==> src/rtl/jtframe_ddr_arb_pkg.sv <==
// Shared types and constants for the two-master DDR arbiter: state encoding,
// default starvation limit, status readback map and burst-length helper.
package jtframe_ddr_arb_pkg;

    typedef enum logic [1:0] {
        ST_IDLE = 2'd0,
        ST_GNT0 = 2'd1,
        ST_GNT1 = 2'd2
    } arb_state_e;

    localparam int unsigned MAXWAIT_DEF = 64;
    localparam int unsigned BEATW       = 9;

    localparam logic [7:0] ST_ADDR_FLAGS = 8'd0;
    localparam logic [7:0] ST_ADDR_BEATS = 8'd1;
    localparam logic [7:0] ST_ADDR_WAIT  = 8'd2;
    localparam logic [7:0] ST_ADDR_ERR   = 8'd3;

    // A burst count of zero still moves one beat.
    function automatic logic [BEATW-1:0] burst_beats(input logic [7:0] burstcnt);
        return (burstcnt == 8'd0) ? BEATW'(1) : BEATW'(burstcnt);
    endfunction

endpackage

==> src/rtl/jtframe_ddr_arb_cnt.sv <==
// Beat counter for the current grant; flags the beat that completes the burst.
module jtframe_ddr_arb_cnt
    import jtframe_ddr_arb_pkg::*;
(
    input  logic             clk,
    input  logic             rst_n,
    input  logic             load_i,
    input  logic             first_i,
    input  logic [BEATW-1:0] beats_i,
    input  logic             beat_i,
    output logic [BEATW-1:0] cnt_o,
    output logic             last_c_o
);

    logic [BEATW-1:0] cnt_q, cnt_d;
    logic [BEATW-1:0] total_q, total_d;

    // A write acceptance is itself the first beat, so it may also be the last.
    always_comb begin
        cnt_d    = cnt_q;
        total_d  = total_q;
        last_c_o = 1'b0;
        if (load_i) begin
            total_d  = beats_i;
            cnt_d    = first_i ? BEATW'(1) : '0;
            last_c_o = first_i && (beats_i == BEATW'(1));
        end else if (beat_i) begin
            cnt_d    = cnt_q + BEATW'(1);
            last_c_o = (cnt_d == total_q);
        end
    end

    always_ff @(posedge clk) begin
        if (!rst_n) begin
            cnt_q   <= '0;
            total_q <= '0;
        end else begin
            cnt_q   <= cnt_d;
            total_q <= total_d;
        end
    end

    assign cnt_o = cnt_q;

endmodule

==> src/rtl/jtframe_ddr_arb.sv <==
// Two-master DDR arbiter: m0 (real-time) has priority, m1 is forced in after
// waiting MAXWAIT cycles. Owner signals pass straight through while granted.
module jtframe_ddr_arb
    import jtframe_ddr_arb_pkg::*;
#(
    parameter int unsigned MAXWAIT = MAXWAIT_DEF
) (
    input  logic        clk,
    input  logic        rst_n,

    input  logic [31:3] m0_addr,
    input  logic [7:0]  m0_burstcnt,
    input  logic        m0_rd,
    input  logic        m0_we,
    input  logic [63:0] m0_din,
    input  logic [7:0]  m0_be,
    output logic        m0_busy,
    output logic [63:0] m0_dout,
    output logic        m0_dout_ready,

    input  logic [31:3] m1_addr,
    input  logic [7:0]  m1_burstcnt,
    input  logic        m1_rd,
    input  logic        m1_we,
    input  logic [63:0] m1_din,
    input  logic [7:0]  m1_be,
    output logic        m1_busy,
    output logic [63:0] m1_dout,
    output logic        m1_dout_ready,

    output logic        ddram_clk,
    output logic [31:3] ddram_addr,
    output logic [7:0]  ddram_burstcnt,
    output logic        ddram_rd,
    output logic        ddram_we,
    output logic [63:0] ddram_din,
    output logic [7:0]  ddram_be,
    input  logic        ddram_busy,
    input  logic [63:0] ddram_dout,
    input  logic        ddram_dout_ready,

    input  logic [7:0]  st_addr,
    output logic [7:0]  st_dout
);

    localparam int unsigned WAITW = $clog2(MAXWAIT + 1);

    arb_state_e       state_q, state_d;
    logic             rd_inprog_q, rd_inprog_d;
    logic             wr_inprog_q, wr_inprog_d;
    logic [WAITW-1:0] wait_q, wait_d;
    logic [7:0]       err_q, err_d;
    logic [7:0]       st_dout_q, st_dout_d;

    logic m0_req, m1_req, own0_act, own1_act, granted;
    logic own_rd, own_we, own_busy, accept, rd_beat, wr_beat, last_c;
    logic [BEATW-1:0] beat_cnt;

    assign m0_req   = m0_rd | m0_we;
    assign m1_req   = m1_rd | m1_we;
    // Reset gates the grant immediately so no command leaks during reset.
    assign own0_act = rst_n & (state_q == ST_GNT0);
    assign own1_act = rst_n & (state_q == ST_GNT1);
    assign granted  = own0_act | own1_act;

    assign own_rd         = own1_act ? m1_rd       : m0_rd;
    assign own_we         = own1_act ? m1_we       : m0_we;
    assign ddram_addr     = own1_act ? m1_addr     : m0_addr;
    assign ddram_burstcnt = own1_act ? m1_burstcnt : m0_burstcnt;
    assign ddram_din      = own1_act ? m1_din      : m0_din;
    assign ddram_be       = own1_act ? m1_be       : m0_be;
    assign ddram_clk      = clk;

    // Once a read is accepted the held request must not re-issue; rd wins over we.
    assign ddram_rd = granted & own_rd & ~rd_inprog_q;
    assign ddram_we = granted & own_we & ~own_rd & ~rd_inprog_q;
    assign accept   = (ddram_rd | ddram_we) & ~ddram_busy;
    assign own_busy = ddram_busy | rd_inprog_q;
    assign m0_busy  = ~own0_act | own_busy;
    assign m1_busy  = ~own1_act | own_busy;

    assign rd_beat       = granted & rd_inprog_q & ddram_dout_ready;
    assign wr_beat       = ddram_we & ~ddram_busy & wr_inprog_q;
    assign m0_dout       = ddram_dout;
    assign m1_dout       = ddram_dout;
    assign m0_dout_ready = rd_beat & own0_act;
    assign m1_dout_ready = rd_beat & own1_act;

    jtframe_ddr_arb_cnt u_cnt (
        .clk      (clk),
        .rst_n    (rst_n),
        .load_i   (accept & ~wr_inprog_q),
        .first_i  (ddram_we),
        .beats_i  (burst_beats(ddram_burstcnt)),
        .beat_i   (rd_beat | wr_beat),
        .cnt_o    (beat_cnt),
        .last_c_o (last_c)
    );

    // Next-state, starvation counter, stray-beat counter and status mux.
    always_comb begin
        state_d     = state_q;
        rd_inprog_d = rd_inprog_q;
        wr_inprog_d = wr_inprog_q;
        wait_d      = wait_q;
        err_d       = err_q;
        st_dout_d   = 8'd0;

        case (state_q)
            ST_IDLE: begin
                if (m0_req && (wait_q < WAITW'(MAXWAIT))) state_d = ST_GNT0;
                else if (m1_req)                            state_d = ST_GNT1;
            end
            ST_GNT0, ST_GNT1: begin
                if (accept && !wr_inprog_q) begin
                    rd_inprog_d = ddram_rd;
                    wr_inprog_d = ddram_we;
                end
                if (last_c) begin
                    state_d     = ST_IDLE;
                    rd_inprog_d = 1'b0;
                    wr_inprog_d = 1'b0;
                end
            end
            default: state_d = ST_IDLE;
        endcase

        if (m1_req && !own1_act && (wait_q < WAITW'(MAXWAIT))) wait_d = wait_q + WAITW'(1);
        if ((state_q == ST_IDLE) && (state_d == ST_GNT1))      wait_d = '0;

        if (ddram_dout_ready && !rd_beat && (err_q != 8'hff)) err_d = err_q + 8'd1;

        case (st_addr)
            ST_ADDR_FLAGS: st_dout_d = {2'b00, 2'(state_q), m1_req, m0_req,
                                        ddram_busy, ddram_dout_ready};
            ST_ADDR_BEATS: st_dout_d = beat_cnt[7:0];
            ST_ADDR_WAIT:  st_dout_d = 8'(wait_q);
            ST_ADDR_ERR:   st_dout_d = err_q;
            default:       st_dout_d = 8'd0;
        endcase
    end

    always_ff @(posedge clk) begin
        if (!rst_n) begin
            state_q     <= ST_IDLE;
            rd_inprog_q <= 1'b0;
            wr_inprog_q <= 1'b0;
            wait_q      <= '0;
            err_q       <= 8'd0;
            st_dout_q   <= 8'd0;
        end else begin
            state_q     <= state_d;
            rd_inprog_q <= rd_inprog_d;
            wr_inprog_q <= wr_inprog_d;
            wait_q      <= wait_d;
            err_q       <= err_d;
            st_dout_q   <= st_dout_d;
        end
    end

    assign st_dout = st_dout_q;

endmodule
==> config.mk <==
export PLATFORM = asap7
export DESIGN_NAME = jtframe_ddr_arb
export DESIGN_NICKNAME = d
export VERILOG_FILES = /design/src/rtl/jtframe_ddr_arb_pkg.sv /design/src/rtl/jtframe_ddr_arb_cnt.sv /design/src/rtl/jtframe_ddr_arb.sv
export SDC_FILE = /design/constraint.sdc
export NUM_CORES = 1
export LEC_CHECK = 0
export ABC_AREA = 1
export BUFFER_PORTS_ARGS = -buffer_cell BUFx4_ASAP7_75t_R
export CORE_AREA = 1 1 17.8 18
export CORNER = BC
export CTS_CLUSTER_SIZE = 20
export DETAILED_ROUTE_END_ITERATION = 10
export DIE_AREA = 0 0 18.8 19
export GPL_TIMING_DRIVEN = 0
export HOLD_SLACK_MARGIN = 3.0
export PLACE_DENSITY = 0.7
export SLEW_MARGIN = 25
export SYNTH_ARGS = -nofsm -noshare
export SYNTH_HDL_FRONTEND = slang
export SYNTH_SLANG_ARGS = --single-unit
export TNS_END_PERCENT = 100
==> constraint.sdc <==
# times in ps, capacitances in fF
create_clock -name clk -period 280 [get_ports clk]
set_input_delay 28 -clock clk [delete_from_list [all_inputs] [get_ports clk]]
set_output_delay 28 -clock clk [all_outputs]
set_load 1 [all_outputs]
### After elaboration in Yosys (flattened, before gate mapping)

Index checks and enable logic that the tools add are counted.

| operators by class | value |
|---|---|
| add/subtract/negate cells | 3 |
| $lt $le $gt $ge | 1 |
| equal/unequal tests | 9 |
| muxes and demuxes | 21 |
| bitwise gates (word level) | 30 |
| reductions and logical operators | 19 |

Operators by type and width:

| operator | number |
|---|---|
| 64-bit two-way mux | 1 |
| 8-bit case mux with 4 select lines | 1 |
| 29-bit two-way mux | 1 |
| 8-bit two-way mux | 3 |
| 9-bit two-way mux | 2 |
| 8-bit by 1-bit equality test with 1-bit output, second input constant | 2 |
| 8-bit by 2-bit equality test with 1-bit output, second input constant | 2 |
| 8-bit zero test | 2 |
| 1-bit bitwise AND | 15 |
| 9-bit by 1-bit adder with 9-bit output, second input constant | 1 |
| 9-bit equality test | 1 |
| 1-bit two-way mux | 9 |
| 8-bit by 1-bit adder with 8-bit output, second input constant | 1 |
| 1-bit logical AND | 8 |
| 8-bit inequality test, second input constant | 1 |
| 1-bit OR | 8 |
| 7-bit by 1-bit adder with 7-bit output, second input constant | 1 |
| 7-bit less-than comparator, second input constant | 1 |
| 1-bit NOT | 7 |
| 2-bit two-way mux | 3 |
| 2-bit equality test, second input constant | 2 |
| 2-bit case mux with 2 select lines | 1 |
| 2-bit nonzero test | 2 |
| 2-bit OR reduction | 2 |
| other kinds (4) | 6 |

| word-level totals | value |
|---|---|
| register bits | 45 |
| input bits | 298 |
| output and inout port bits | 252 |
| word-level logic and storage cells | 91 |

### Depth between registers and ports, before layout

Gate-level depths: netlist of the first run.

| logic depth | value |
|---|---|
| depth after elaboration | 16 |
| depth in mapped cells | 13 |
| mapped depth without buffers | 12 |

### Cells and area by module

Synthesis of the first run repeated with hierarchy kept, for this count alone.

| unflattened totals | value |
|---|---|
| cell total of the unflattened synthesis | 744 |
| area total of the unflattened synthesis | 74.110 um^2 |

Modules (own cells, without submodules):

| module | instances | cells each | area an instance (um^2) | sequential area each (um^2) |
|---|---|---|---|---|
| jtframe_ddr_arb | 1 | 607 | 57.329 | 7.873 |
| jtframe_ddr_arb_cnt | 1 | 137 | 16.782 | 5.249 |

==> summary.txt, run 1 <==
Outcome
  – Status: finished clean

Setup path
  – Worst path max stage delay: between 40 and 50 ps
  – Class of the most critical setup path: register to output port
  – Type of origin of the critical path: register
  – Critical path arrival: between 200 and 250 ps
  – Cell type with the highest occurrence count on the critical path: BUFx3
  – CP cell instances: INVx3, NOR2x2, BUFx3, BUFx3, AND3x1, AO21x1, BUFx4
  – Cell with the largest stage delay on the worst path: DFFHQNx2
  – Max Fanout on Critical Path: 10
  – Crit end category: output port
  – CP Data Required Time: ~250 ps

Placement
  – Placement-stage worst setup slack: between 6 and 7 ps
  – DP Area: 125 um2
  – Half-perimeter wire length of the detailed placement result: 3140 um
  – Total instance count after detailed placement: 1,340
  – Number of I/O port buffers: between 400 and 500
  – Global placement routability congestion: slightly below 0.6

Pwr
  – Net load switching power: between 0.2 and 0.3 mW
  – Leakage: about 87 nW
  – Design Power: 0.921 mW
  – Relative contribution of sequential cells to total power: 27.2%
  – Clk network pwr share: around 21%
  – Total power divided by cell area: just over 7000 mW/mm2
  – Largest vdd supply drop: ~2.5 mV
  – Fraction of power spent switching nets: 28.7%
  – Combinational group share of total power: between 50% and 60%
  – Cell internal power dissipation: roughly 0.66 mW

Routing
  – Violation count after the first detailed-routing iteration: 157
  – ANT nets after route: 0
  – Routed wire length: between 3000 and 4000 um
  – Post-route DRC: 0
  – DR vias: approximately 8,600
  – Iteration count of the initial detailed-routing pass: 4
  – DRT M2 WL: 1120 um
  – Vias per Instance: approximately 6.3
  – Average wire length per cell after detail routing: 2.58 um
  – Detailed-routed wire length on M4: about 690 um
  – Routed wire length on M3: 1410 um

Yosys
  – Post-Syn Nets: 1,029
  – Share of Yosys cell area claimed by the top area cell type: approximately 18%
  – Post-synthesis area per instance: approximately 0.098 um2
  – Post-synthesis instance area: about 72 um2
  – Biggest area contributors in the synthesized netlist: DFFHQNx1 18%, BUFx2 17%, AND3x1 14%, AO21x1 14%, OA21x2 5.5%
  – Ys flop type: DFFHQNx1
  – Asr flop ratio synth: 0%
  – Synth top cells by count: 172 x BUFx2, 114 x AND3x1, 112 x AO21x1
  – Count of cell types in the netlist: 35
  – Cell accounting for the most synthesized area: DFFHQNx1
  – Syn Inst Count: 731
  – Share of the yosys chip area belonging to registers: between 15 and 20%
  – Flop and latch count out of synthesis: 44
  – Synth Warn #: 1
  – Most numerous cell in the Yosys netlist: BUFx2

Global route
  – Pin count of the biggest net entering global routing: 20
  – Wire length of the first global-routing pass: 4820 um
  – Overall Global Routing Usage: 11.2%
  – Number of global-route vias before repair: 8,105
  – Congestion Overflow GR: 0

Layout
  – ANT cells: 0
  – Fill cell instance count of the final layout: ~1,500
  – Post-route non-filler standard cell count: ~1,400
  – Signed area change from the synthesized netlist to the final layout: 77.5%
  – Fraction of final layout cells with drive strength greater than 1: between 60% and 70%
  – Nets: around 1,500
  – Utilization after layout: 45.5%
  – Final design area excluding fillers: around 130 um2

Timing
  – Minimum hold slack: between 3 and 4 ps
  – Worst-case clock skew: between 2 and 3 ps
  – Pins Over Slew Limit: 0
  – Final cycle utilization of the critical path: 97.4%
  – Max Clock Freq: about 3700 MHz
  – Setup Viol. Count Final: 0
  – Final hold violation count: 0
  – Final period demand of the worst path: approximately 270 ps
  – Max-slew headroom at the worst pin: about 82%
  – Final setup slack of the worst path: about 7.3 ps
  – Transition time of the tightest slew-check pin: roughly 56 ps
  – Accumulated negative setup slack: 0 ps
  – Setup repair after global routing missed its margin: yes

Floorplan
  – Die height: 19 um
  – Die Area: approximately 360 um2
  – Number of ports placed on the die boundary: 550
  – Initial standard-cell utilization of the core: 25.6%
  – DIE WIDTH: between 15 and 20 um
  – Core outline area: roughly 280 um2
  – Cell row count: 62

Clock tree
  – Clock transition at path regs: approximately 22 ps
  – TritonCTS clock tree: built
  – Worst-Skew Late Latency: around 60 ps

Hold path
  – Classification of the worst-slack hold path: input port to register

Run
  – Max-capacitance violation count: 0
routing by layer:
| layer | part of all wire, % | track usage (%) | up-vias |
|---|---|---|---|
| M3 | 40 | 20.3 | 848 |
| M7 | 0 | 0 | - |
| M1 | - | - | 3310 |
| M2 | 32 | 21.2 | 4157 |
| M5 | 8.2 | 4.83 | 0 |
| M4 | 20 | 9.19 | 280 |
| M6 | 0 | 0 | 0 |
layout by cell type, fill, tap and decap left out, drive strengths merged:
master / instances
BUF: 679
OR5: 1
XOR2: 4
OR3: 1
AOI21: 14
NAND2: 44
OA21: 39
AND2: 15
AOI221: 1
XNOR2: 1
AND3: 114
NOR2: 29
INV: 80
AOI211: 1
OA211: 1
OR2: 3
OAI21: 16
AO32: 5
DFFHQN: 44
AO22: 14
AND4: 2
AO21: 113
OR4: 3
NAND3: 10
NOR3: 1
state kept, by name (all words and copies together), names as in the netlist:
| register | flops |
|---|---|
| err_q | 8 |
| rd_inprog_q | 1 |
| st_dout | 8 |
| state_q | 2 |
| u_cnt.cnt_o | 9 |
| u_cnt.total_q | 8 |
| wait_q | 7 |
| wr_inprog_q | 1 |
worst paths after layout:
kind / from / end / slack [ps] / depth (start not counted)
worst max-delay path: state_q[0]$_SDFF_PN0_ / ddram_din[43] / 7 / 7
worst min-delay path: ddram_dout_ready / st_dout[0]$_SDFF_PN0_ / 3 / 3
worst max register to register: u_cnt.cnt_o[2]$_SDFFE_PN0P_ / wr_inprog_q$_SDFFE_PN0P_ / 26 / 11
worst min register to register: u_cnt.total_q[7]$_SDFFE_PN0P_ / u_cnt.total_q[7]$_SDFFE_PN0P_ / 40 / 1
power by group through the flow:
stage | Clock, mW | Sequential (mW) | Combinational [mW]
final | 0.190 | 0.250 | 0.482
after detailed placement | 0.0166 | 0.260 | 0.476
after floorplan | 0.00688 | 0.260 | 0.188
after CTS | 0.191 | 0.250 | 0.482
after global routing | 0.199 | 0.251 | 0.499
after global placement | 0.0166 | 0.261 | 0.474
critical path, delay by kind of cell, from the launching register on:
family                 cells  cell delay (ps)
buffers and inverters      4               81
AND/OR/NAND/NOR            2               27
AO/OA/AOI/OAI              1               20
flip-flops                 1               49
cell families after synthesis:
group                     Yosys count  share of synthesized area [%]
xor gates and xnor gates            5                           1.14
AOI/OAI and AO/OA                 204                           28.3
and+or+nand+nor                   223                           29.4
DFF                                44                           17.9
buffers and inverters             255                           23.3
cell type report:
cell class | count | area [um2] | area share, %
inverter | 77 | 3.46 | 2.71
buffer | 177 | 14.0 | 10.9
multi-input combinational | 432 | 42.2 | 33.1
clock buffer | 9 | 0.919 | 0.721
timing repair buffer | 493 | 50.2 | 39.4
sequential | 44 | 12.8 | 10.1
tap | 124 | 3.62 | 2.84
clock inverter | 3 | 0.277 | 0.217
what timing repair did:
action	in CTS	in global routing
gates cloned	0	1
gates resized for setup	19	8
hold buffers	3	0
endpoints found under the hold margin	3	0
pin swaps	1	1
setup buffers	4	1
endpoints found under the setup margin	109	85
Power figures use the tool's default switching activity.
==> run 2: changes to the inputs <==
BUFFER_PORTS_ARGS = not set   (was -buffer_cell BUFx4_ASAP7_75t_R)
CORE_AREA = 1 1 17.7 17.9   (was 1 1 17.8 18)
DIE_AREA = 0 0 18.7 18.9   (was 0 0 18.8 19)
DONT_BUFFER_PORTS = 1   (was not set)
PLACE_DENSITY = 0.53   (was 0.7)
==> summary.txt, run 2 (same netlist as run 1, synthesis figures left out) <==
Layout
  – ANT cells: 0 (unchanged)
  – Fill cell instance count of the final layout: 1,344 (was 1,471)
  – Top library cells by usage in the layout, fill and taps aside: 195 x BUFx2, 114 x AND3x1, 109 x AO21x1 (was 493 x BUFx4, 162 x BUFx2, 114 x AND3x1)
  – Utilization after layout: 28.8% (was 45.5%)
  – Nets: 1,075 (was 1,532)
  – Area of combinational cells with multiple inputs: 42.2 um2 (about the same)
  – Most common cell after layout, fill and taps aside: BUFx2 (was BUFx4)
  – Final design area excluding fillers: 80.1 um2 (was 127 um2)
  – Fraction of final layout cells with drive strength greater than 1: 39.3% (was 61.5%)
  – Combined flip-flop and latch cell area: 12.8 um2 (unchanged)
  – Signed area change from the synthesized netlist to the final layout: 11.6% (was 77.5%)
  – Max reg flops: 9 (unchanged)

Setup path
  – Sum of buffers and inverters on the critical path: 3 (was 4)
  – CP Data Required Time: 252 ps (about the same)
  – CP cell instances: INVx3, NOR2x2, BUFx2, BUFx2, AND3x1, AO21x1 (was INVx3, NOR2x2, BUFx3, BUFx3, AND3x1, AO21x1, BUFx4)
  – Crit end category: output port (unchanged)
  – Cell with the largest stage delay on the worst path: DFFHQNx2 (unchanged)
  – Max Fanout on Critical Path: 10 (unchanged)
  – Cell type with the highest occurrence count on the critical path: BUFx2 (was BUFx3)
  – Slack of the worst reg-to-reg path: 27 ps (was 26 ps)
  – Kind of cell adding the most delay to the critical path: buffers and inverters (unchanged)
  – Type of origin of the critical path: register (unchanged)
  – Critical path arrival: 242 ps (was 245 ps)
  – Worst path max stage delay: 48 ps (was 49 ps)
  – Class of the most critical setup path: register to output port (unchanged)

Pwr
  – Leakage: 51.2 nW (was 87.1 nW)
  – Largest vdd supply drop: 2.80 mV (was 2.52 mV)
  – Design Power: 0.664 mW (was 0.921 mW)
  – Total power divided by cell area: 8290 mW/mm2 (was 7230 mW/mm2)

Routing
  – ANT nets after route: 0 (unchanged)
  – DR vias: 6,856 (was 8,595)
  – Violation count after the first detailed-routing iteration: 58 (was 157)
  – Routed wire length: 3200 um (was 3510 um)
  – Post-route DRC: 0 (unchanged)
  – Average wire length per cell after detail routing: 3.55 um (was 2.58 um)
  – Iteration count of the initial detailed-routing pass: 3 (was 4)
  – Vias per Instance: 7.60 (was 6.32)

Timing
  – Final period demand of the worst path: 270 ps (was 273 ps)
  – Accumulated negative setup slack: 0 ps (unchanged)
  – Setup Viol. Count Final: 0 (unchanged)
  – Setup repair after global routing missed its margin: no (was yes)
  – Worst-case clock skew: 4.06 ps (was 2.55 ps)
  – Final cycle utilization of the critical path: 96.5% (was 97.4%)
  – Max Clock Freq: 3700 MHz (was 3670 MHz)
  – Pins Over Slew Limit: 0 (unchanged)
  – Transition time of the tightest slew-check pin: 58.4 ps (was 56.5 ps)
  – Max-slew headroom at the worst pin: 81.8% (was 82.4%)
  – Final hold violation count: 0 (unchanged)

Placement
  – Half-perimeter wire length of the detailed placement result: 2830 um (was 3140 um)
  – Number of I/O port buffers: 0 (was 485)
  – Global placement routability congestion: 0.629 (was 0.592)
  – DP Area: 75.4 um2 (was 125 um2)

Clock tree
  – TritonCTS clock tree: built (unchanged)
  – Clock transition at path regs: 24 ps (was 22 ps)
  – Worst-Skew Late Latency: 62 ps (was 60 ps)

Global route
  – Pin count of the biggest net entering global routing: 15 (was 20)
  – Overall Global Routing Usage: 10.2% (was 11.2%)
  – Congestion Overflow GR: 0 (unchanged)
  – Wire length of the first global-routing pass: 4260 um (was 4820 um)
  – Number of global-route vias before repair: 6,569 (was 8,105)

Hold path
  – Classification of the worst-slack hold path: input port to register (unchanged)

Outcome
  – Status: finished clean (unchanged)

Run
  – Max-capacitance violation count: 0 (unchanged)

Floorplan
  – Initial standard-cell utilization of the core: 25.8% (was 25.6%)
  – DIE WIDTH: 18.7 um (was 18.8 um)
  – Die Area: 353 um2 (was 357 um2)
  – Die height: 18.9 um (was 19 um)
  – Number of ports placed on the die boundary: 550 (unchanged)
  – Core outline area: 278 um2 (was 280 um2)
  – Cell row count: 62 (unchanged)
==> run 2: cell types whose count changed in the layout (fill, tap and decap cells not counted), moves of 2 or more <==
cell,previous run,this run
BUFx4,493,8
BUFx2,162,195
BUFx3,13,6
AO21x1,112,109
AO21x2,1,4
BUFx6f,2,4
==> run 2: repair_timing <==
item	CTS	global route
endpoints found under the setup margin	105	85
hold buffers	32	0
gates cloned	0	1
gates resized for setup	16	14
setup buffers	2	2
hold endpoints to repair	21	0
pin swaps	1	1
==> run 2: final cells by class <==
cell class / count / area share [%]
clock inverter: 2 / 0.218
tap: 124 / 4.52
multi-input combinational: 432 / 52.7
clock buffer: 9 / 1.17
sequential: 44 / 16.0
timing repair buffer: 37 / 3.50
inverter: 77 / 4.32
buffer: 177 / 17.5
==> run 2: stage by stage <==
| stage | hold slack (ps) | cells | setup WS (ps) |
|---|---|---|---|
| 2_1_floorplan | 37.4 | 731 | 47.1 |
| 3_3_place_gp | 38.6 | 855 | 23.3 |
| 3_5_place_dp | 38.6 | 855 | 23.6 |
| 4_1_cts | 3.69 | 900 | -1.94 |
| 5_1_grt | 3.54 | 902 | 0.821 |
| 6_report | 2.74 | 902 | 9.71 |
==> run 2: path summary, 6_finish.rpt <==
path / from / endpoint / cells after the start
min: st_addr[2] / st_dout[4]$_SDFF_PN0_ / 3
max: state_q[0]$_SDFF_PN0_ / ddram_din[1] / 6
max reg2reg: u_cnt.cnt_o[2]$_SDFFE_PN0P_ / state_q[0]$_SDFF_PN0_ / 11
min reg2reg: u_cnt.total_q[7]$_SDFFE_PN0P_ / u_cnt.total_q[7]$_SDFFE_PN0P_ / 1
==> run 2: metal layers <==
layer | wire (um) | track usage [%]
M3 | 1260 | 17.9
M6 | 0 | 0
M2 | 921 | 17.5
M7 | 0 | 0
M4 | 716 | 10.1
M5 | 301 | 5.35
==> run 2: power by group <==
group | total (mW) | switching (mW) | leakage, nW | internal (mW)
Combinational | 0.233 | 0.120 | 43.0 | 0.113
Clock | 0.180 | 0.0938 | 0.870 | 0.0865
Sequential | 0.250 | 0.00518 | 7.26 | 0.245
Total | 0.664 | 0.219 | 51.2 | 0.445
==> run 2: worst register-to-register path, stage delays in order (launching register included) <==
cell and delay, ps:
DFFHQNx1 57, INVx1 32, NAND3x2 28, NOR2x2 14, NAND2x1 18, OAI21x1 13
NAND2x1 13, XOR2x1 18, NOR2x1 14, AOI21x1 18, NAND2x1 11, AOI21x1 9
==> run 3: changes to the inputs <==
GPL_TIMING_DRIVEN = 1   (was 0)
PLACE_DENSITY = 0.39   (was 0.53)
==> summary.txt, run 3 (same netlist as run 1, synthesis figures left out) <==
Clock tree
  – Clock transition at path regs: 21 ps (was 24 ps)
  – Worst-Skew Late Latency: 45 ps (was 62 ps)
  – Buffer levels on the longest clock path: 2
  – Number of levels in the clock H-tree: 2
  – CTS Sinks: 44
  – TritonCTS clock tree: built (unchanged)
  – Clock tree root driver cell: BUFx4
  – Num CTS Buffers: 5

Setup path
  – R2r endpoint: u_cnt.cnt_o[7]$_SDFFE_PN0P_ (was state_q[0]$_SDFF_PN0_)
  – Cell with the largest stage delay on the worst path: NAND2x1 (was DFFHQNx2)
  – CP Data Required Time: 252 ps (about the same)
  – Critical path arrival: 259 ps (was 242 ps)
  – CP cell instances: NAND2x1, OA21x2, INVx1 (was INVx3, NOR2x2, BUFx2, BUFx2, AND3x1, AO21x1)
  – Crit end category: output port (unchanged)
  – Type of origin of the critical path: input port (was register)
  – Worst path max stage delay: 101 ps (was 48 ps)
  – Sum of buffers and inverters on the critical path: 1 (was 3)
  – Critical Path Sink: ddram_burstcnt[4] (was ddram_din[1])
  – Class of the most critical setup path: input port to output port (was register to output port)
  – Number of gates on the worst path with buffers counted: 3 (was 6)
  – Number of cells on the worst reg-to-reg path: 12 (was 11)
  – Kind of cell adding the most delay to the critical path: simple AND/OR/NAND/NOR gates (was buffers and inverters)
  – Slack of the worst reg-to-reg path: 10 ps (was 27 ps)
  – Start point of the critical path: rst_n (was state_q[0]$_SDFF_PN0_)
  – Max Fanout on Critical Path: 120 (was 10)
  – Worst r2r src: state_q[0]$_SDFF_PN0_ (was u_cnt.cnt_o[2]$_SDFFE_PN0P_)

Timing
  – Max Clock Freq: 3490 MHz (was 3700 MHz)
  – Final period demand of the worst path: 287 ps (was 270 ps)
  – Final setup slack of the worst path: -6.84 ps (was 9.71 ps)
  – Transition time of the tightest slew-check pin: 275 ps (was 58.4 ps)
  – Final hold violation count: 0 (unchanged)
  – Setup repair after global routing missed its margin: yes (was no)
  – Worst-case clock skew: 3.07 ps (was 4.06 ps)
  – Max-slew headroom at the worst pin: 14.1% (was 81.8%)
  – Setup Viol. Count Final: 11 (was 0)
  – Final cycle utilization of the critical path: 102% (was 96.5%)
  – Pins Over Slew Limit: 0 (unchanged)

Placement
  – Number of I/O port buffers: 0 (unchanged)
  – Total instance count after detailed placement: 687 (was 855)
  – Half-perimeter wire length of the detailed placement result: 2550 um (was 2830 um)
  – Global placement routability congestion: 0.634 (was 0.629)

Outcome
  – Status: finished, violations left (was finished clean)
  – Violations in the final reports: setup timing

Routing
  – Iteration count of the initial detailed-routing pass: 4 (was 3)
  – Routed wire length: 3020 um (was 3200 um)
  – Violation count after the first detailed-routing iteration: 137 (was 58)
  – ANT nets after route: 0 (unchanged)
  – Average wire length per cell after detail routing: 4.25 um (was 3.55 um)
  – DR vias: 6,081 (was 6,856)
  – Vias per Instance: 8.56 (was 7.60)
  – Post-route DRC: 0 (unchanged)

Global route
  – Overall Global Routing Usage: 9.71% (was 10.2%)
  – Routing usage on M4: 14.5% (was 10.1%)
  – Pin count of the biggest net entering global routing: 121 (was 15)
  – Most congested layer reported by global routing: M2 (was M3)
  – M2 track demand over resource: 16.4% (was 17.5%)
  – Wire length of the first global-routing pass: 3950 um (was 4260 um)
  – Congestion Overflow GR: 0 (unchanged)
  – Number of global-route vias before repair: 5,559 (was 6,569)
  – GR Layer Usage M3: 13.2% (was 17.9%)

Layout
  – Fraction of final layout cells with drive strength greater than 1: 18.9% (was 39.3%)
  – Most common cell after layout, fill and taps aside: AND3x1 (was BUFx2)
  – Post-route non-filler standard cell count: 710 (was 902)
  – Utilization after layout: 23.5% (was 28.8%)
  – ANT cells: 0 (unchanged)
  – Signed area change from the synthesized netlist to the final layout: -8.73% (was 11.6%)
  – Max reg flops: 9 (unchanged)
  – Fill cell instance count of the final layout: 1,265 (was 1,344)
  – Nets: 883 (was 1,075)
  – Top library cells by usage in the layout, fill and taps aside: 114 x AND3x1, 111 x AO21x1, 72 x INVx1 (was 195 x BUFx2, 114 x AND3x1, 109 x AO21x1)

Floorplan
  – Initial standard-cell utilization of the core: 25.8% (unchanged)
  – Die height: 18.9 um (unchanged)
  – DIE WIDTH: 18.7 um (unchanged)
  – Core outline area: 278 um2 (unchanged)
  – Cell row count: 62 (unchanged)
  – Number of ports placed on the die boundary: 550 (unchanged)
  – Die Area: 353 um2 (unchanged)

Pwr
  – Total power divided by cell area: 8390 mW/mm2 (was 8290 mW/mm2)
  – Leakage: 40.5 nW (was 51.2 nW)
  – Largest vdd supply drop: 3.35 mV (was 2.80 mV)

Hold path
  – Classification of the worst-slack hold path: input port to register (unchanged)

Run
  – Max-capacitance violation count: 0 (unchanged)
## run 3: worst min path at each step
stage / cells after the start / startpoint / endpoint / slack (ps)
after global placement: 0 / clk / ddram_clk / 28
after detailed placement: 0 / clk / ddram_clk / 28
after global routing: 2 / rst_n / u_cnt.cnt_o[3]$_SDFFE_PN0P_ / 5
after floorplan: 2 / rst_n / rd_inprog_q$_SDFFE_PN0P_ / 37
after CTS: 2 / rst_n / u_cnt.cnt_o[3]$_SDFFE_PN0P_ / 6
final: 2 / rst_n / u_cnt.cnt_o[3]$_SDFFE_PN0P_ / 6
## run 3: metal layers
layer	share of wire [%]	wire (um)
M2	29	873
M3	31	945
M4	29	876
M5	10	315
M6	0.17	5
M7	0	0
## run 3: power by group
part | leakage (nW) | internal [mW] | total [mW] | switching [mW]
logic | 32.6 | 0.0694 | 0.154 | 0.0842
clock network | 0.598 | 0.0565 | 0.145 | 0.0883
registers | 7.26 | 0.245 | 0.251 | 0.00578
## run 3: what timing repair did
action | in CTS | in global routing
hold buffers | 7 | 1
cloned | 1 | 1
setup endpoints to repair | 47 | 72
setup buffers | 3 | 2
pin swaps | 1 | 5
hold endpoints to repair | 14 | 1
resized for setup | 1 | 8
## run 3: cell type report
cell class                      count  area (um2)  share of cell area [%]
Tap cell                          124        3.62                    5.52
Clock inverter                      2       0.175                   0.267
Timing Repair Buffer               24        2.48                    3.78
Sequential cell                    44        12.8                    19.6
Inverter                           77        3.47                    5.30
Multi-Input combinational cell    433        42.3                    64.6
Clock buffer                        6       0.627                   0.957
## run 3: through the flow
step                power, mW  setup TNS [ps]  hold WS (ps)  cell area, um2  worst slack (ps)
detailed placement      0.404               0          28.0            63.1              5.61
floorplan               0.455               0          37.4            71.8              47.1
global placement        0.404               0          28.0            63.1              8.41
CTS                     0.548               0          6.12            64.8              2.39
global route            0.566           -11.0          5.01            65.5             -2.65
finish                  0.549           -54.2          5.83            65.5             -6.84
